===== config.mk =====
export PLATFORM = asap7
export DESIGN_NAME = full_subtractor_flat
export DESIGN_NICKNAME = d
export VERILOG_FILES = /design/src/rtl/full_subtractor_if.sv /design/src/rtl/full_subtractor.sv /design/src/flat_wrapper.sv
export SDC_FILE = /design/constraint.sdc
export NUM_CORES = 1
export LEC_CHECK = 0
export BUFFER_PORTS_ARGS = -buffer_cell BUFx4_ASAP7_75t_R
export CAP_MARGIN = 0
export CELL_PAD_IN_SITES_DETAIL_PLACEMENT = 1
export CELL_PAD_IN_SITES_GLOBAL_PLACEMENT = 2
export CORE_AREA = 1.5 1.5 5.6 5.8
export CORNER = WC
export CTS_BUF_LIST = BUFx4_ASAP7_75t_R
export DETAILED_ROUTE_END_ITERATION = 6
export DIE_AREA = 0 0 7.1 7.3
export PLACE_DENSITY_LB_ADDON = 0.08
export SLEW_MARGIN = 10
export SYNTH_ARGS = -nofsm -noshare
export SYNTH_HDL_FRONTEND = slang
export SYNTH_SLANG_ARGS = --single-unit

===== constraint.sdc =====
# times in ps, capacitances in fF
create_clock -name clk -period 470 [get_ports clk]
set_input_delay 70.5 -clock clk [delete_from_list [all_inputs] [get_ports clk]]
set_output_delay 70.5 -clock clk [all_outputs]
set_load 5 [all_outputs]

===== src/rtl/full_subtractor_if.sv =====
// Bundles the operand, result and valid signals of full_subtractor.
// Ports (slave = DUT side):
//   a, b, borrow_in, in_valid           inputs to the subtractor
//   diff, borrow_out                    combinational result
//   diff_q, borrow_out_q, out_valid     registered result and its valid flag
interface full_subtractor_if #(
    parameter int unsigned WIDTH = 1
);
    logic [WIDTH-1:0] a;
    logic [WIDTH-1:0] b;
    logic             borrow_in;
    logic             in_valid;
    logic [WIDTH-1:0] diff;
    logic             borrow_out;
    logic [WIDTH-1:0] diff_q;
    logic             borrow_out_q;
    logic             out_valid;

    modport master (
        output a, b, borrow_in, in_valid,
        input  diff, borrow_out, diff_q, borrow_out_q, out_valid
    );

    modport slave (
        input  a, b, borrow_in, in_valid,
        output diff, borrow_out, diff_q, borrow_out_q, out_valid
    );
endinterface


===== src/rtl/full_subtractor.sv =====
// Structural ripple-borrow subtractor: computes a - b - borrow_in.
// Ports:
//   clk   rising-edge clock, used only by the registered copy
//   rst   synchronous active-high reset of the registered copy
//   bus   full_subtractor_if.slave:
//         a, b (WIDTH), borrow_in, in_valid in;
//         diff (WIDTH), borrow_out combinational out;
//         diff_q (WIDTH), borrow_out_q, out_valid registered out (1-cycle latency)
module full_subtractor #(
    parameter int unsigned WIDTH = 1
) (
    input  logic                 clk,
    input  logic                 rst,
    full_subtractor_if.slave     bus
);

    // Borrow chain: entry 0 is the external borrow, entry WIDTH leaves the MSB.
    logic [WIDTH:0]   bin_chain;
    logic [WIDTH-1:0] diff_c;

    assign bin_chain[0] = bus.borrow_in;

    // One full-subtractor cell per bit: two half subtractors and an OR.
    for (genvar i = 0; i < WIDTH; i++) begin : g_cell
        logic d1;
        logic b1;
        logic b2;

        assign d1               = bus.a[i] ^ bus.b[i];
        assign b1               = ~bus.a[i] & bus.b[i];
        assign diff_c[i]        = d1 ^ bin_chain[i];
        assign b2               = ~d1 & bin_chain[i];
        assign bin_chain[i + 1] = b1 | b2;
    end

    // Combinational result, independent of clk/rst.
    assign bus.diff       = diff_c;
    assign bus.borrow_out = bin_chain[WIDTH];

    logic [WIDTH-1:0] res_diff_q;
    logic [WIDTH-1:0] res_diff_d;
    logic             res_borrow_q;
    logic             res_borrow_d;
    logic             out_valid_q;
    logic             out_valid_d;

    // Capture the result only on qualified inputs; otherwise hold.
    always_comb begin
        res_diff_d   = res_diff_q;
        res_borrow_d = res_borrow_q;
        out_valid_d  = bus.in_valid;
        if (bus.in_valid) begin
            res_diff_d   = diff_c;
            res_borrow_d = bin_chain[WIDTH];
        end
    end

    always_ff @(posedge clk) begin
        if (rst) begin
            res_diff_q   <= '0;
            res_borrow_q <= 1'b0;
            out_valid_q  <= 1'b0;
        end else begin
            res_diff_q   <= res_diff_d;
            res_borrow_q <= res_borrow_d;
            out_valid_q  <= out_valid_d;
        end
    end

    assign bus.diff_q       = res_diff_q;
    assign bus.borrow_out_q = res_borrow_q;
    assign bus.out_valid    = out_valid_q;

endmodule


===== src/flat_wrapper.sv =====
// flat-port wrapper written by rule: the top's interface ports become plain ports
module full_subtractor_flat 
#(
    parameter int unsigned WIDTH = 1
)
  (clk, rst, bus_a, bus_b, bus_borrow_in, bus_in_valid, bus_diff, bus_borrow_out, bus_diff_q, bus_borrow_out_q, bus_out_valid);
  full_subtractor_if #(.WIDTH(WIDTH)) bus_i ();
  input  logic clk;
  input  logic rst;
  input wire logic [$bits(bus_i.a)-1:0] bus_a;
  input wire logic [$bits(bus_i.b)-1:0] bus_b;
  input wire logic [$bits(bus_i.borrow_in)-1:0] bus_borrow_in;
  input wire logic [$bits(bus_i.in_valid)-1:0] bus_in_valid;
  output wire logic [$bits(bus_i.diff)-1:0] bus_diff;
  output wire logic [$bits(bus_i.borrow_out)-1:0] bus_borrow_out;
  output wire logic [$bits(bus_i.diff_q)-1:0] bus_diff_q;
  output wire logic [$bits(bus_i.borrow_out_q)-1:0] bus_borrow_out_q;
  output wire logic [$bits(bus_i.out_valid)-1:0] bus_out_valid;
  assign bus_i.a = bus_a;
  assign bus_i.b = bus_b;
  assign bus_i.borrow_in = bus_borrow_in;
  assign bus_i.in_valid = bus_in_valid;
  assign bus_diff = bus_i.diff;
  assign bus_borrow_out = bus_i.borrow_out;
  assign bus_diff_q = bus_i.diff_q;
  assign bus_borrow_out_q = bus_i.borrow_out_q;
  assign bus_out_valid = bus_i.out_valid;
  full_subtractor #(.WIDTH(WIDTH)) u_core (.clk(clk), .rst(rst), .bus(bus_i));
endmodule

==> flow_metrics.tcl, run 1 <==
set metrics [dict create \
    nNetsFinal 38 \
    cp-end-kind "output port" \
    hp-class "input pin to flop" \
    timing_worst_slew_pin_value_ps 79.4 \
    via_per_inst 2.65 \
    wirelength_m2_um 15 \
    syn-cell-area_um2 2.07 \
    grt_max_degree 6 \
    place.port_buffers 10 \
    gp_congestion 0.460 \
    n_antenna_cell 0 \
    p_per_area_nw_per_um2 6470 \
    ant_nets 0 \
    fp.dieH_um 7.30 \
    coreArea_um2 16.4 \
    start_kind "input pin" \
    die_area_um2 51.8 \
    finClkSkew_ps 0 \
    synth.avg_cell_area_um2 0.122 \
    clk_latency_ps 62 \
    finalCriticalPeriod_ps 333 \
    yosys_warnings 1 \
    synth.most_common_cell "INVx1" \
    drtPass1Iterations 2 \
    syn_nets 24 \
    rsz0062_at_grt "false" \
    overflow 0 \
    ff2ff_setup_slack_ps 317 \
    max_cap_violations 0 \
    postSynthCellCount 17 \
    synth_top_area_share_pct 42.3 \
    dp_hpwl_um 46.9 \
    async_reset_ff_share_pct 0 \
    timing.final.max_slew_violations 0 \
    postCtsHoldBufs 0 \
    fin_crit_sh_pct 70.9 \
    cts_setup_buffers 0 \
    power_leakage_nw 46.8 \
    htree_num_levels 1 \
    ys.flop_type "DFFHQNx1" \
    ys_top_cells_by_area "DFFHQNx1 42%, INVx1 11%, FAx1 9.9%" \
    die_x_um 7.10 \
    grt_pass1_vias 178 \
    path_class "input pin to output port" \
    final_layout_size_suffix_gt1_share_pct 63.3 \
    remaining_drc_errors 0 \
    hold_viol_final 0 \
    run_status "completed" \
    ys_seq_area_share_pct 42.3 \
    cts_tree "done" \
    cts_root_buf "BUFx4" \
    setup-violations-final 0 \
    yosysUniqueCellTypes 10 \
    drt-total-wl_um 49 \
    setup_tns_ps 0 \
    vias 159 \
    arrival_ps 263 \
    required_ps 400 \
    grt_pass1_wl_um 80 \
    m4RoutedLength_um 10 \
    slew_headroom_pct 75.2 \
    timing.fmax_mhz 3000 \
    fin_util_pct 25.8 \
    clock_path_buffers 2 \
    initial_utilization_pct 12.6 \
    synth-seq-cells 3 \
    rows 15 \
    peakVddDrop_v 0.00101 \
    dr_wl_m3_um 18 \
    grt_use_total_pct 1.51 \
    cts.clk_slew.worst_paths_ps 15 \
    drt_iter0_drc 2 \
    syn_to_final_growth_pct 104 \
    cts_sinks 3 \
    synth_common_cells "5 x INVx1, 3 x DFFHQNx1, 2 x AND2x2" \
    ios 11 \
    yosys.area.top_type "DFFHQNx1" \
    cts_resized 0 \
    cts_buffers 3 \
    wl_per_cell_um 0.817 \
    cp_max_fo 2 \
]
## registers in the layout, summed over array words and instances, names as in the netlist
register                 cells
u_core.bus.borrow_out_q      1
u_core.bus.diff_q            1
u_core.bus.out_valid         1
## routing by layer
layer | vias up | part of all wire [%] | global-route usage (%)
M1 | 70 | - | -
M4 | 9 | 20 | 2.43
M6 | 0 | 0 | 0
M5 | 0 | 8.2 | 1.53
M3 | 13 | 37 | 1.95
M7 | - | 0 | 0
M2 | 67 | 31 | 1.96
## metrics by stage
stage               instance area [µm²]  worst slack, ps  hold slack (ps)  power [W]  std cells
detailed placement                 3.82              133              111  0.0000129         56
floorplan                          2.07             69.4             81.4  0.0000104         17
finish                             4.23              137             57.0  0.0000274         60
global route                       4.23              121             57.1  0.0000285         60
global placement                   3.82              140              109  0.0000129         56
CTS                                4.23              133             57.2  0.0000277         60
## placed cells by master (no fill, tap or decap)
master,n
DFFHQNx1,3
OA21x2,1
NOR2x1,1
FAx1,1
INVx1,5
OA211x2,1
NAND2x1,1
BUFx4,14
AND2x2,2
INVx2,1
## worst paths after layout
kind                                       start                        endpoint  cells after the start
setup / recovery                           bus_a                        bus_diff                      4
hold reg to reg   u_core.bus.diff_q$_SDFFE_PP0P_  u_core.bus.diff_q$_SDFFE_PP0P_                      2
hold / removal                               rst  u_core.bus.diff_q$_SDFFE_PP0P_                      3
setup reg to reg  u_core.bus.diff_q$_SDFFE_PP0P_  u_core.bus.diff_q$_SDFFE_PP0P_                      2
## critical path, cell delays in order
cell and delay [ps]:
BUFx4 34, INVx1 18, FAx1 75, BUFx4 64
## cell families (layout without fill, tap and decap cells)
| logic type | after synthesis | after routing | synth area share (%) |
|---|---|---|---|
| flip-flops | 3 | 3 | 42.3 |
| AO/OA/AOI/OAI | 2 | 2 | 10.6 |
| adder cells (fa/ha/maj) | 1 | 1 | 9.86 |
| AND/OR/NAND/NOR | 4 | 4 | 16.9 |
| buffers and inverters | 7 | 20 | 20.4 |
## power by group
| group | total, W | switching (W) | internal [W] |
|---|---|---|---|
| clock network | 0.0000147 | 0.00000288 | 0.0000118 |
| logic | 0.00000601 | 0.00000300 | 0.00000298 |
| registers | 0.00000668 | 0.000000217 | 0.00000646 |
| total | 0.0000274 | 0.00000610 | 0.0000212 |
## layout make-up
| cell class | count | area (µm²) |
|---|---|---|
| clock buffers | 4 | 0.408 |
| inverters | 6 | 0.277 |
| flip-flops and latches | 3 | 0.875 |
| fillers | 102 | 12.2 |
| well taps | 30 | 0.875 |
| multi-input cells | 7 | 0.773 |
| repair buffers | 10 | 1.02 |
Power figures use the tool's default switching activity.
==> run 2: changes to the inputs <==
==> constraint.sdc (replaced) <==
# times in ps, capacitances in fF
create_clock -name clk -period 330 [get_ports clk]
set_input_delay 49.5 -clock clk [delete_from_list [all_inputs] [get_ports clk]]
set_output_delay 49.5 -clock clk [all_outputs]
set_load 5 [all_outputs]
==> run 2 against run 1 <==
Effect of this change:
- sequential power is 42% higher
- sequential cell count unchanged
- largest cell class unchanged
- highest routed layer unchanged
- critical path depth did not move
==> flow_metrics.tcl, run 2 (synthesis gave the netlist of run 1 again) <==
set metrics [dict create \
    run_status "completed" \
    coreArea_um2 16.4 \
    setup_tns_ps 0 \
    timing.fmax_mhz 3410 \
    clock_path_buffers 2 \
    drtPass1Iterations 1 \
    grt_use_total_pct 1.49 \
    arrival_ps 244 \
    rows 15 \
    path_class "input pin to output port" \
    layout_commonest_cell "BUFx4" \
    hp-class "input pin to flop" \
    syn_to_final_growth_pct 111 \
    nNetsFinal 38 \
    via_per_inst 2.57 \
    cts_setup_buffers 0 \
    cts_buffers 3 \
    die_area_um2 51.8 \
    m2_usage_pct 1.96 \
    cp-end-kind "output port" \
    cts_sinks 3 \
    initial_utilization_pct 12.6 \
    wl_per_cell_um 0.833 \
    busiest_layer "M4" \
    power_leakage_nw 50.3 \
    place.port_buffers 10 \
    n_antenna_cell 0 \
    use_m4_pct 2.27 \
    cts_root_buf "BUFx4" \
    grt_pass1_vias 205 \
    finalCriticalPeriod_ps 293 \
    drt-total-wl_um 50 \
    vias 154 \
    fin_crit_sh_pct 88.8 \
    ff2ff_setup_slack_ps 177 \
    ios 11 \
    timing_worst_slew_pin_value_ps 77.6 \
    fillCellCount 97 \
    p_per_area_nw_per_um2 9020 \
    remaining_drc_errors 0 \
    grt_max_degree 6 \
    fp.dieH_um 7.30 \
    cp_max_fo 2 \
    htree_num_levels 1 \
    fin_util_pct 26.7 \
    ant_nets 0 \
    cts.clk_slew.worst_paths_ps 15 \
    slew_headroom_pct 75.8 \
    grt_pass1_wl_um 84 \
    use_m3_pct 2.14 \
    dp_hpwl_um 48.3 \
    die_x_um 7.10 \
    peakVddDrop_v 0.00142 \
    final_layout_size_suffix_gt1_share_pct 66.7 \
    max_cap_violations 0 \
    start_kind "input pin" \
    cts_tree "done" \
    postCtsHoldBufs 0 \
    required_ps 281 \
    finClkSkew_ps 0 \
    setup-violations-final 0 \
    hold_viol_final 0 \
    drt_iter0_drc 0 \
    rsz0062_at_grt "false" \
    gp_congestion 0.468 \
    cts_resized 0 \
    overflow 0 \
    clk_latency_ps 62 \
    timing.final.max_slew_violations 0 \
    layout_common_cells "14 x BUFx4, 4 x INVx1, 3 x DFFHQNx1, 2 x AND2x2" \
]
==> run 2: cell count changes in the layout (fill, tap and decap cells not counted) <==
cell | previous run | this run
INVx1 | 5 | 4
INVx11 | 0 | 1
==> run 2: worst paths after layout <==
path / from / endpoint / cells after the start
setup / recovery: bus_a / bus_diff / 4
hold / removal: rst / u_core.bus.diff_q$_SDFFE_PP0P_ / 3
setup reg to reg: u_core.bus.diff_q$_SDFFE_PP0P_ / u_core.bus.diff_q$_SDFFE_PP0P_ / 2
hold reg to reg: u_core.bus.diff_q$_SDFFE_PP0P_ / u_core.bus.diff_q$_SDFFE_PP0P_ / 2
==> run 2: power breakdown <==
group          switching (W)  internal [W]
sequential       0.000000299    0.00000920
combinational     0.00000457    0.00000438
clock             0.00000414     0.0000168
total             0.00000901     0.0000304
==> run 2: layout make-up <==
type	count	area (µm²)	area share, %
Multi-Input combinational cell	7	0.773	17.7
Timing Repair Buffer	10	1.02	23.3
Tap cell	30	0.875	20.0
Sequential cell	3	0.875	20.0
Inverter	6	0.423	9.67
Clock buffer	4	0.408	9.33
==> run 2: critical path, stage by stage <==
cell    delay [ps]
BUFx4           38
INVx11          11
FAx1            80
BUFx4           64
==> run 2: per-layer routing <==
layer	up-vias	routed length, µm	part of all wire (%)
M3	13	18	36
M5	0	5	10
M7	-	0	0
M6	0	0	0
M4	4	10	20
M2	67	16	32
M1	70	-	-
==> run 2: stage by stage <==
step                      hold WS [ps]  worst slack, ps  instance area [µm²]  cells  total power (W)
after floorplan                   60.4            -35.5                 2.22     17        0.0000150
final                             34.6             37.0                 4.37     60        0.0000394
after detailed placement           102             35.1                 3.97     56        0.0000189
after global routing              36.0             24.6                 4.37     60        0.0000408
after CTS                         34.9             35.0                 4.37     60        0.0000399
after global placement             103             36.0                 3.97     56        0.0000188
==> run 3: changes to the inputs <==
--- a/config.mk
+++ b/config.mk
@@ -9,11 +9,11 @@
 export CAP_MARGIN = 0
 export CELL_PAD_IN_SITES_DETAIL_PLACEMENT = 1
 export CELL_PAD_IN_SITES_GLOBAL_PLACEMENT = 2
-export CORE_AREA = 1.5 1.5 5.6 5.8
+export CORE_AREA = 1.2 1.2 5.3 5.5
 export CORNER = WC
 export CTS_BUF_LIST = BUFx4_ASAP7_75t_R
 export DETAILED_ROUTE_END_ITERATION = 6
-export DIE_AREA = 0 0 7.1 7.3
+export DIE_AREA = 0 0 6.5 6.7
 export PLACE_DENSITY_LB_ADDON = 0.08
 export SLEW_MARGIN = 10
 export SYNTH_ARGS = -nofsm -noshare
==> run 3 against run 2 <==
Effect of this change:
- non-clock buffer count did not move
- final cell count did not move
- critical path depth did not move
- fmax rose by 0.67%
- largest cell class unchanged
- largest power group unchanged
==> flow_metrics.tcl, run 3 (synthesis gave the netlist of run 1 again) <==
set metrics [dict create \
    run_status "completed" \
    fin_util_pct 26.7 \
    overflow 0 \
    gp_congestion 0.464 \
    clock_path_buffers 2 \
    cts_buffers 3 \
    wl_per_cell_um 0.817 \
    power_leakage_nw 50.3 \
    grt_pass1_vias 208 \
    power_switching_w 0.00000921 \
    layout_commonest_cell "BUFx4" \
    finClkSkew_ps 0 \
    drt-total-wl_um 49 \
    required_ps 281 \
    die_area_um2 43.6 \
    finalNonFillerCells 60 \
    setup-violations-final 0 \
    cts.clk_slew.worst_paths_ps 15 \
    fp.dieH_um 6.70 \
    die_x_um 6.50 \
    p_sw_share_pct 23.2 \
    cts_setup_buffers 0 \
    clk_latency_ps 63 \
    layout_common_cells "14 x BUFx4, 4 x INVx1, 3 x DFFHQNx1, 2 x AND2x2" \
    rows 15 \
    ios 11 \
    total_power_w 0.0000396 \
    r2r_start "u_core.bus.diff_q$_SDFFE_PP0P_" \
    ff_latch_area_um2 0.875 \
    pwr-share-clk_pct 53.4 \
    intPower_w 0.0000304 \
    cts_root_buf "BUFx4" \
    cts_sinks 3 \
    nNetsFinal 38 \
    via_per_inst 2.70 \
    grt_use_total_pct 1.76 \
    initial_utilization_pct 12.6 \
    fin_crit_sh_pct 88.2 \
    ff2ff_setup_slack_ps 178 \
    setup_tns_ps 0 \
    max_cap_violations 0 \
    coreArea_um2 16.4 \
    reg2reg_depth 2 \
    drtPass1Iterations 2 \
    fillCellCount 109 \
    timing_worst_slew_pin_value_ps 75.8 \
    cp_max_fo 2 \
    final_layout_size_suffix_gt1_share_pct 66.7 \
    hold_end "u_core.bus.diff_q$_SDFFE_PP0P_" \
    place.port_buffers 10 \
    syn_to_final_growth_pct 111 \
    timing.fmax_mhz 3440 \
    peakVddDrop_v 0.00154 \
    pwr-share-comb_pct 22.7 \
    n_antenna_cell 0 \
    hold_slack_ps 34.3 \
    slew_headroom_pct 76.3 \
    ant_nets 0 \
    path_class "input pin to output port" \
    whs_path_depth 3 \
    cts_resized 0 \
    dpl.cell_count 56 \
    worstReg2RegEnd "u_core.bus.diff_q$_SDFFE_PP0P_" \
    cts_tree "done" \
    vias 162 \
    finalCriticalPeriod_ps 291 \
    drt_iter0_drc 1 \
    timing.final.max_slew_violations 0 \
    postCtsHoldBufs 0 \
    cp-end-kind "output port" \
    hp-class "input pin to flop" \
    start_kind "input pin" \
    grt_max_degree 6 \
    remaining_drc_errors 0 \
    dp_hpwl_um 42.3 \
    rsz0062_at_grt "false" \
    seqPwrFrac_pct 23.9 \
    p_per_area_nw_per_um2 9060 \
    htree_num_levels 1 \
    worstHoldStart "rst" \
    arrival_ps 242 \
    multi_input_area_um2 0.773 \
    grt_pass1_wl_um 85 \
    hold_viol_final 0 \
]
run 3: cell counts in the layout (fill, tap and decap cells not counted):
No cell type changed its count.
run 3: per-stage QoR:
stage / instance area, µm² / setup WS [ps]
after floorplan: 2.22 / -35.5
after global placement: 3.97 / 31.3
after detailed placement: 3.97 / 35.0
after CTS: 4.37 / 35.5
after global routing: 4.37 / 27.0
final: 4.37 / 39.0
run 3: power groups by stage:
stage          sequential (W)  combinational (W)  clock [W]
2_1_floorplan      0.00000968         0.00000537          0
3_3_place_gp       0.00000970         0.00000912          0
3_5_place_dp       0.00000970         0.00000912          0
4_1_cts            0.00000950         0.00000917  0.0000214
5_1_grt            0.00000953         0.00000943  0.0000221
6_report           0.00000949         0.00000899  0.0000212
run 3: cell type report:
class	instances	area share, %
Timing Repair Buffer	10	23.3
Sequential cell	3	20.0
Tap cell	30	20.0
Multi-Input combinational cell	7	17.7
Inverter	6	9.67
Clock buffer	4	9.33
run 3: layer usage:
layer / track usage, % / up-vias / routed length, µm
M7: 0 / - / 0
M6: 0 / 0 / 0
M5: 1.03 / 0 / 2
M4: 2.81 / 4 / 9
M3: 2.59 / 15 / 20
M2: 2.56 / 73 / 17
M1: - / 70 / -
run 3: critical path, stage by stage:
cell	delay [ps]
BUFx4	44
INVx11	12
FAx1	72
BUFx4	63
run 3: worst max-delay path by stage:
stage	from	slack (ps)	depth (start not counted)	to
after floorplan	bus_a	-35	4	u_core.bus.diff_q$_SDFFE_PP0P_
after global placement	bus_a	31	4	bus_diff
after detailed placement	bus_a	35	4	bus_diff
after CTS	bus_a	35	4	bus_diff
after global routing	bus_a	27	4	bus_diff
final	bus_a	39	4	bus_diff
